`config.mk`:
```
export PLATFORM = asap7
export DESIGN_NAME = vga_fb_write_arbiter_flat
export DESIGN_NICKNAME = d
export VERILOG_FILES = /design/src/rtl/vga_fb_write_arbiter_if.sv /design/src/rtl/vga_fb_write_arbiter.sv /design/src/flat_wrapper.sv
export SDC_FILE = /design/constraint.sdc
export NUM_CORES = 1
export LEC_CHECK = 0
export ABC_AREA = 1
export BUFFER_PORTS_ARGS = -buffer_cell BUFx3_ASAP7_75t_R
export CAP_MARGIN = 25
export CORE_MARGIN = 1.5
export CORE_UTILIZATION = 30
export CORNER = WC
export DETAILED_ROUTE_END_ITERATION = 12
export GPL_ROUTABILITY_DRIVEN = 0
export GPL_TIMING_DRIVEN = 0
export REMOVE_ABC_BUFFERS = 1
export SLEW_MARGIN = 10
export SYNTH_ARGS = -nofsm -noshare
export SYNTH_HDL_FRONTEND = slang
export SYNTH_SLANG_ARGS = --single-unit
```
`constraint.sdc`:
```
# times in ps, capacitances in fF
create_clock -name pixel_clk -period 770 [get_ports pixel_clk]
set_input_delay 0 -clock pixel_clk [delete_from_list [all_inputs] [get_ports pixel_clk]]
set_output_delay 0 -clock pixel_clk [all_outputs]
set_load 5 [all_outputs]
```
`src/rtl/vga_fb_write_arbiter_if.sv`:
```
// Framebuffer write-port bus shared by the pixel writers and the arbiter.
// The requester side drives req/addr/data/video_on. The arbiter drives the grant and
// the registered BRAM write port.
interface vga_fb_write_arbiter_if #(
  parameter int unsigned NREQ = 3,
  parameter int unsigned AW   = 19
);
  logic [NREQ-1:0]    req_i;
  logic [NREQ*AW-1:0] addr_i;
  logic [NREQ-1:0]    data_i;
  logic               video_on;
  logic [NREQ-1:0]    gnt_o;
  logic               fb_we;
  logic [AW-1:0]      fb_waddr;
  logic               fb_wdata;
  logic               busy_o;

  modport master (
    output req_i, addr_i, data_i, video_on,
    input  gnt_o, fb_we, fb_waddr, fb_wdata, busy_o
  );

  modport slave (
    input  req_i, addr_i, data_i, video_on,
    output gnt_o, fb_we, fb_waddr, fb_wdata, busy_o
  );
endinterface

```
`src/rtl/vga_fb_write_arbiter.sv`:
```
// Round-robin arbiter for the 1-bit framebuffer BRAM write port. It limits each grant
// to MAX_BURST accepted writes while another writer is waiting.
// Optional macro VGA_FB_ARB_BLANK_ONLY_EN: accept writes only while video_on is low.
module vga_fb_write_arbiter #(
  parameter int unsigned NREQ      = 3,
  parameter int unsigned AW        = 19,
  parameter int unsigned MAX_BURST = 16
) (
  input logic                  pixel_clk,
  input logic                  wb_rst_i,
  vga_fb_write_arbiter_if.slave bus
);
  localparam int unsigned IW = (NREQ > 1) ? $clog2(NREQ) : 1;
  localparam int unsigned CW = $clog2(MAX_BURST + 1);

  typedef enum logic [0:0] {ArbIdle, ArbOwn} state_e;

  state_e          state_q, state_d;
  logic [NREQ-1:0] gnt_q, gnt_d;
  logic [IW-1:0]   owner_q, owner_d;
  logic [IW-1:0]   last_owner_q, last_owner_d;
  logic [CW-1:0]   burst_cnt_q, burst_cnt_d;
  logic            fb_we_q, fb_we_d;
  logic [AW-1:0]   fb_waddr_q, fb_waddr_d;
  logic            fb_wdata_q, fb_wdata_d;

  logic [NREQ-1:0] accept;
  logic            any_accept;
  logic [NREQ-1:0] others;
  logic [IW-1:0]   winner_all;
  logic [IW-1:0]   winner_oth;

  // First set bit strictly after 'last', wrapping; 'last' itself is checked last.
  function automatic logic [IW-1:0] rr_pick(input logic [NREQ-1:0] req,
                                            input logic [IW-1:0]   last);
    logic [IW-1:0] pick;
    logic          found;
    int unsigned   idx;
    pick  = last;
    found = 1'b0;
    for (int unsigned i = 1; i <= NREQ; i++) begin
      idx = (32'(last) + i) % NREQ;
      if (!found && req[IW'(idx)]) begin
        pick  = IW'(idx);
        found = 1'b1;
      end
    end
    return pick;
  endfunction

`ifdef VGA_FB_ARB_BLANK_ONLY_EN
  assign accept = bus.req_i & gnt_q & {NREQ{~bus.video_on}};
`else
  assign accept = bus.req_i & gnt_q;
  logic unused_video_on;
  assign unused_video_on = bus.video_on;
`endif

  assign any_accept = |accept;
  // The owner is excluded from the handover search.
  assign others     = bus.req_i & ~(NREQ'(1) << owner_q);
  assign winner_all = rr_pick(bus.req_i, last_owner_q);
  assign winner_oth = rr_pick(others, owner_q);

  // Next-state: grant selection, burst accounting and write-port capture.
  always_comb begin
    state_d      = state_q;
    gnt_d        = gnt_q;
    owner_d      = owner_q;
    last_owner_d = last_owner_q;
    burst_cnt_d  = burst_cnt_q;
    fb_we_d      = any_accept;
    fb_waddr_d   = fb_waddr_q;
    fb_wdata_d   = fb_wdata_q;

    if (any_accept) begin
      fb_waddr_d = bus.addr_i[32'(owner_q)*AW +: AW];
      fb_wdata_d = bus.data_i[owner_q];
    end

    unique case (state_q)
      ArbIdle: begin
        if (|bus.req_i) begin
          state_d     = ArbOwn;
          owner_d     = winner_all;
          gnt_d       = NREQ'(1) << winner_all;
          burst_cnt_d = '0;
        end
      end
      ArbOwn: begin
        if (!bus.req_i[owner_q]) begin
          last_owner_d = owner_q;
          burst_cnt_d  = '0;
          if (|others) begin
            owner_d = winner_oth;
            gnt_d   = NREQ'(1) << winner_oth;
          end else begin
            state_d = ArbIdle;
            gnt_d   = '0;
          end
        end else if (any_accept) begin
          // This write completes the burst. Hand over only if someone else is waiting.
          if (burst_cnt_q == CW'(MAX_BURST - 1)) begin
            burst_cnt_d = '0;
            if (|others) begin
              last_owner_d = owner_q;
              owner_d      = winner_oth;
              gnt_d        = NREQ'(1) << winner_oth;
            end
          end else begin
            burst_cnt_d = burst_cnt_q + 1'b1;
          end
        end
      end
      default: begin
        state_d = ArbIdle;
        gnt_d   = '0;
      end
    endcase
  end

  // State and registered write port; reset drops any write accepted this cycle.
  always_ff @(posedge pixel_clk or posedge wb_rst_i) begin
    if (wb_rst_i) begin
      state_q      <= ArbIdle;
      gnt_q        <= '0;
      owner_q      <= '0;
      last_owner_q <= IW'(NREQ - 1);
      burst_cnt_q  <= '0;
      fb_we_q      <= 1'b0;
      fb_waddr_q   <= '0;
      fb_wdata_q   <= 1'b0;
    end else begin
      state_q      <= state_d;
      gnt_q        <= gnt_d;
      owner_q      <= owner_d;
      last_owner_q <= last_owner_d;
      burst_cnt_q  <= burst_cnt_d;
      fb_we_q      <= fb_we_d;
      fb_waddr_q   <= fb_waddr_d;
      fb_wdata_q   <= fb_wdata_d;
    end
  end

  assign bus.gnt_o    = gnt_q;
  assign bus.fb_we    = fb_we_q;
  assign bus.fb_waddr = fb_waddr_q;
  assign bus.fb_wdata = fb_wdata_q;
  assign bus.busy_o   = (state_q == ArbOwn);
endmodule

```
`src/flat_wrapper.sv`:
```
// flat-port wrapper written by rule: the top's interface ports become plain ports
module vga_fb_write_arbiter_flat 
#(
  parameter int unsigned NREQ      = 3,
  parameter int unsigned AW        = 19,
  parameter int unsigned MAX_BURST = 16
)
  (pixel_clk, wb_rst_i, bus_req_i, bus_addr_i, bus_data_i, bus_video_on, bus_gnt_o, bus_fb_we, bus_fb_waddr, bus_fb_wdata, bus_busy_o);
  vga_fb_write_arbiter_if #(.NREQ(NREQ), .AW(AW)) bus_i ();
  input logic pixel_clk;
  input logic wb_rst_i;
  input wire logic [$bits(bus_i.req_i)-1:0] bus_req_i;
  input wire logic [$bits(bus_i.addr_i)-1:0] bus_addr_i;
  input wire logic [$bits(bus_i.data_i)-1:0] bus_data_i;
  input wire logic [$bits(bus_i.video_on)-1:0] bus_video_on;
  output wire logic [$bits(bus_i.gnt_o)-1:0] bus_gnt_o;
  output wire logic [$bits(bus_i.fb_we)-1:0] bus_fb_we;
  output wire logic [$bits(bus_i.fb_waddr)-1:0] bus_fb_waddr;
  output wire logic [$bits(bus_i.fb_wdata)-1:0] bus_fb_wdata;
  output wire logic [$bits(bus_i.busy_o)-1:0] bus_busy_o;
  assign bus_i.req_i = bus_req_i;
  assign bus_i.addr_i = bus_addr_i;
  assign bus_i.data_i = bus_data_i;
  assign bus_i.video_on = bus_video_on;
  assign bus_gnt_o = bus_i.gnt_o;
  assign bus_fb_we = bus_i.fb_we;
  assign bus_fb_waddr = bus_i.fb_waddr;
  assign bus_fb_wdata = bus_i.fb_wdata;
  assign bus_busy_o = bus_i.busy_o;
  vga_fb_write_arbiter #(.NREQ(NREQ), .AW(AW), .MAX_BURST(MAX_BURST)) u_core (.pixel_clk(pixel_clk), .wb_rst_i(wb_rst_i), .bus(bus_i));
endmodule
```
Yosys cells after proc, flatten, opt, wreduce, memory -nomap -nowiden
Cells that the tools add are included.
{ "totals": {"reg_bits": 34, "latchBits": 0, "ramBits": 0, "rom_bits": 0, "in_bits": 66, "out_inout_bits": 25, "elab_cells": 112, "memories": 0} }
{ "op_classes": {"n_addsub": 7, "multipliers": 1, "n_div": 6, "n_lt_le_gt_ge": 7, "eq_ne": 8, "shifts": 4, "n_mux": 52, "bitwise": 4, "n_reduce_logical": 15} }
{ "ops": {"columns": ["operator", "count"], "rows": [
  ["$mod 32x2->32 const B", 6],
  ["$shiftx 57x8->19", 1],
  ["$mux 2", 15],
  ["$lt 2x3->1 const B", 7],
  ["$mux 5", 4],
  ["$mux 3", 6],
  ["$bmux 1 s2", 8],
  ["$mux 1", 15],
  ["$add 2x2->3 const B", 4],
  ["$pmux 5 s2", 1],
  ["$ne 3x3->1 const B", 3],
  ["$reduce_or 3->1", 3],
  ["$shl 1x2->3 const A", 3],
  ["$reduce_and 4->1", 2],
  ["$mul 2x5->7 const B", 1],
  ["$add 2x1->3 const B", 2],
  ["$and 3x3->3", 2],
  ["$pmux 3 s2", 1],
  ["$add 5x1->5 const B", 1],
  ["$eq 5x4->1 const B", 1],
  ["$logic_and 1x1->1", 4],
  ["$logic_not 1->1", 4],
  ["$ne 2x1->1 const B", 2],
  ["$ne 2x2->1 const B", 2],
  ["other kinds (6)", 6]
]} }

Logic depth before layout (Yosys ltp)
{ "logic_depth": {"word_depth": 18, "depth_mapped": 12, "mapped_depth_nobuf": 11} }

Worst setup path before layout
Ideal clock, no wire load.
{ "synth_timing": {"path_kind": "register to register", "start": "register u_core.state_q, in the netlist u_core.bus.busy_o", "end": "register u_core.owner_q[0]", "setup_time_ps": 37.8, "arrival_time_ps": 433.9, "required_time_ps": 732.2, "path_slack_ps": 298.3, "stages_incl_launch_ff": 7, "path_buffers": 0, "period_less_slack_ps": 471.7, "path_cell_list": "DFFASRHQNx1 INVx1 OAI21x1 NAND2x2 NAND2x2 AND2x4 AOI21x1"} }
{ "synth_between": {"elab_chain_cells": 3, "word_cells_on_any_way": 6, "classes_between": "eq/ne (3); mux (1); bitwise (1); reduce/logical (1)"} }
{ "synth_lines": {"columns": ["item", "line_no", "source"], "rows": [
  ["start: declaration", "vga_fb_write_arbiter.sv:18", "state_e state_q, state_d;"],
  ["start signal: assignment", "vga_fb_write_arbiter.sv:125", "state_q <= ArbIdle;"],
  ["start signal: assignment", "vga_fb_write_arbiter.sv:134", "state_q <= state_d;"],
  ["$not 1->1", "vga_fb_write_arbiter.sv:81", "unique case (state_q)"],
  ["$ne 2x1->1 (no source line)", null, null],
  ["$reduce_and 3->1 (no source line)", null, null],
  ["end signal: assignment", "vga_fb_write_arbiter.sv:136", "owner_q <= owner_d;"],
  ["end: declaration", "vga_fb_write_arbiter.sv:20", "logic [IW-1:0] owner_q, owner_d;"]
]} }
Parallel ways exist; a longest one is shown, timed or not.
A chain may end at the register's enable or synchronous reset.

Worst setup path in the final report
{ "layout_timing": {"start": "register u_core.owner_q[1]", "end": "register u_core.burst_cnt_q[3]"} }
{ "layout_between": {"elab_chain_cells": 4, "word_cells_on_any_way": 6, "classes_between": "eq/ne (1); mux (4); reduce/logical (1)"} }
{ "layout_lines": {"columns": ["item", "line_no", "source"], "rows": [
  ["$bmux 1 s2 *", "vga_fb_write_arbiter.sv:91", "if (!bus.req_i[owner_q]) begin"],
  ["$mux 1 (not written as such) *", "vga_fb_write_arbiter.sv:91", null],
  ["$mux 5 or $ne 3x3->1 (tied branches)", null, null],
  ["$pmux 5 s2 or $reduce_and 2->1 (tied branches)", null, null],
  ["end signal: assignment", "vga_fb_write_arbiter.sv:138", "burst_cnt_q <= burst_cnt_d;"],
  ["end: declaration", "vga_fb_write_arbiter.sv:22", "logic [CW-1:0] burst_cnt_q, burst_cnt_d;"]
]} }
Every way passes the cells marked *; elsewhere a longest branch is shown, timed or not. The select of a mux whose other input is x is not followed.

==> impl_metrics.tcl <==
set metrics [dict create \
    run_status "finished, final reports clean" \
    first_global_vias 3183 \
    critical_path_peak_fanout 25 \
    global_route.overflow_total 0 \
    drive_gt1_frac 0.380 \
    cts-resized-gates 0 \
    detail_route.wl_per_cell_um 1.68 \
    timing.final.setup_violations 0 \
    clk-insertion-delay-late_ps 79 \
    detail_route.wirelength_um 961 \
    wl_m4_um 73 \
    die_area_um2 213 \
    post_synthesis_sequential_area_ratio 0.320 \
    insertedDiodeCount 0 \
    synth_cells 322 \
    cts_root_buf "BUFx4" \
    ys_types 34 \
    most_common_cell_after_layout_fill_and_taps_aside "BUFx3" \
    grt_pass1_wl_um 1520 \
    die_width_um 14.6 \
    post-route-worst-setup-slack_ps 203 \
    die_h_um 14.6 \
    maxCapViolations 0 \
    multi_input_area_um2 22.8 \
    route.antenna.remaining_nets 0 \
    cts.repair_timing.setup_buffer_count 0 \
    crit_type "flip-flop to flip-flop" \
    report.final.slew_viol_count 0 \
    layout.filler_cells 673 \
    critPathLaunchType "flip-flop" \
    clock-sinks 34 \
    dp_hpwl_um 778 \
    synth_top_cells_by_area "DFFASRHQNx1 32%, NOR2x1 9.3%, AO221x1 7.2%" \
    critPathMaxStageDelay_ps 138 \
    power_mw 0.409 \
    timing.critical_path.max_delay_family "simple AND/OR/NAND/NOR gates" \
    placement_rows 42 \
    tritoncts "done" \
    fin_crit_sh 0.736 \
    skew_ps 5.00 \
    final_core_density 0.428 \
    min-delay-path-class "input port to async pin" \
    layout_stage_area_growth_over_the_synthesis_result_pct 39.0 \
    placeableCoreArea_um2 131 \
    fmax_mhz 1760 \
    yosysTopAreaCellShare 0.320 \
    drc_errors 0 \
    drt-initial-drc-count 81 \
    timing.max_slew.rel_slack 0.461 \
    worst_slew_pin_slew_ps 172 \
    m2_wire_length_um 382 \
    via_per_inst 5.85 \
    dp_slack_ps 205 \
    critical_path.cell_chain "INVx8 > NOR2x2 > NAND2x2 > NAND2x2 > NOR2x2 > NAND2x2 > NAND2x2 > NAND2x2 > AND3x4 > NOR2x1 > NOR2x2" \
    final_hold_viol_count 0 \
    floorplan.initialDensity 0.308 \
    rsz0062_at_grt "no" \
    clock_pin_slew_on_the_worst_setup_and_hold_paths_ps 33 \
    worstPathBufferInverterCount 1 \
    synthesis.area_um2 40.3 \
    leakage_power_nw 566 \
    grt_start_max_net_pins 26 \
    worstPathArrival_ps 617 \
    boundaryPins 91 \
    timing.critical_path.slowest_stage_cell "DFFASRHQNx1" \
    register_area_um2 12.9 \
    port_buffers 89 \
    synth-seq-cells 34 \
    cts_max_path_buffers 2 \
    avgSynthCellArea_um2 0.125 \
    cts_buffers 5 \
    groute.usage.overall 0.0546 \
    wl_m3_um 431 \
    first_pass_iters 3 \
    htree_num_levels 2 \
    timing.critical_path.required_ps 820 \
    ir_worst_vdd_mv 1.62 \
    layout.cells.most_common_list "89 x BUFx3, 51 x INVx1, 43 x NOR2x1, 43 x BUFx2" \
    critical_path.most_common_cell "NAND2x2" \
    final_period_minus_worst_setup_slack_ps 567 \
    post-synth-top-area-cell "DFFASRHQNx1" \
    layout.nets 555 \
    total_of_warnings_raised_by_yosys 1 \
    vias 3351 \
    power.density_cell_area_nw_per_um2 7290 \
    critical_path.endpoint_type "flip-flop" \
    cts_hold_repair.buffers 43 \
]
## through the flow
| step | hold WS, ps | area [um2] | std cells | TNS, ps |
|---|---|---|---|---|
| after floorplan | 45.1 | 39.9 | 336 | 0 |
| after global placement | 68.4 | 50.1 | 509 | -114 |
| after detailed placement | 13.5 | 52.2 | 523 | 0 |
| after CTS | 0.795 | 56.1 | 573 | 0 |
| after global routing | 1.69 | 56.1 | 573 | 0 |
| final | 4.06 | 56.1 | 573 | 0 |
## registers in the layout (all words and copies together), names as in the netlist
| name | cells |
|---|---|
| u_core.owner_q | 2 |
| u_core.last_owner_q | 2 |
| u_core.bus.busy_o | 1 |
| u_core.bus.fb_waddr | 19 |
| u_core.bus.fb_wdata | 1 |
| u_core.bus.fb_we | 1 |
| u_core.bus.gnt_o | 3 |
| u_core.burst_cnt_q | 5 |
## Yosys cell counts
| cell type | number |
|---|---|
| INVx2 | 3 |
| BUFx12f | 1 |
| NAND2x1 | 28 |
| AND3x4 | 1 |
| INVx1 | 52 |
| NAND2x2 | 9 |
| AND3x1 | 22 |
| NOR2x1 | 43 |
| OR2x2 | 1 |
| AND5x1 | 1 |
| NOR2x2 | 4 |
| OAI21x1 | 13 |
| AOI21x1 | 15 |
| AND2x4 | 1 |
| BUFx2 | 11 |
| INVx3 | 1 |
| OR3x1 | 1 |
| XOR2x2 | 1 |
| AND2x2 | 5 |
| AOI22x1 | 2 |
| BUFx6f | 3 |
| NAND3x1 | 9 |
| DFFASRHQNx1 | 34 |
| BUFx3 | 2 |
| INVx8 | 1 |
| OAI22x1 | 2 |
| NOR3x1 | 3 |
| AO21x1 | 23 |
| OA21x2 | 4 |
| AO211x2 | 1 |
| OR5x1 | 2 |
| BUFx4 | 2 |
| AO221x1 | 20 |
| TIEHIx1 | 1 |
## layout make-up
| cell class | count | share of cell area |
|---|---|---|
| clock buffers | 6 | 0.0122 |
| flip-flops and latches | 34 | 0.230 |
| tie cells | 34 | 0.0265 |
| multi-input cells | 211 | 0.407 |
| well taps | 84 | 0.0437 |
| inverters | 57 | 0.0478 |
| repair buffers | 146 | 0.231 |
| clock inverters | 1 | 0.00130 |
## where the power goes
part | leakage, nW | switching, mW | internal, mW
logic | 477 | 0.167 | 0.132
clock network | 12.6 | 0.0136 | 0.0130
registers | 76.5 | 0.0176 | 0.0653
total | 566 | 0.198 | 0.210
## path summary, 6_finish.rpt
| check | from | endpoint | slack, ps | cells after the start |
|---|---|---|---|---|
| max in group asynchronous | wb_rst_i | u_core.bus.fb_waddr[12] | 697 | 6 |
| worst max register to register | u_core.owner_q[1] | u_core.burst_cnt_q[3] | 203 | 11 |
| worst min register to register | u_core.burst_cnt_q[4] | u_core.burst_cnt_q[4] | 90 | 1 |
| worst max-delay path | u_core.owner_q[1] | u_core.burst_cnt_q[3] | 203 | 11 |
| min in group pixel_clk | bus_addr_i[53] | u_core.bus.fb_waddr[15] | 11 | 4 |
| worst min-delay path | wb_rst_i | u_core.last_owner_q[1] | 4 | 5 |
## cells by family after synthesis
group | count (synthesis) | share of synthesized area
buffers and inverters | 76 | 0.113
XOR/XNOR | 1 | 0.00398
AO/OA/AOI/OAI | 80 | 0.234
other | 1 | 0.00108
AND/OR/NAND/NOR | 130 | 0.329
flip-flops | 34 | 0.320
## metal layers
layer	vias to the layer above	GRT usage	share of wire
M7	-	0	0
M6	0	0	0
M5	2	0.0255	0.076
M4	56	0.0112	0.076
M3	182	0.105	0.45
M2	1754	0.126	0.40
M1	1357	-	-
## worst register-to-register path, delay by kind of cell (launching register included)
| family | cells | stage delay [ps] |
|---|---|---|
| buf+inv | 1 | 29 |
| flops | 1 | 138 |
| simple gates | 10 | 372 |
Power figures use the tool's default switching activity.
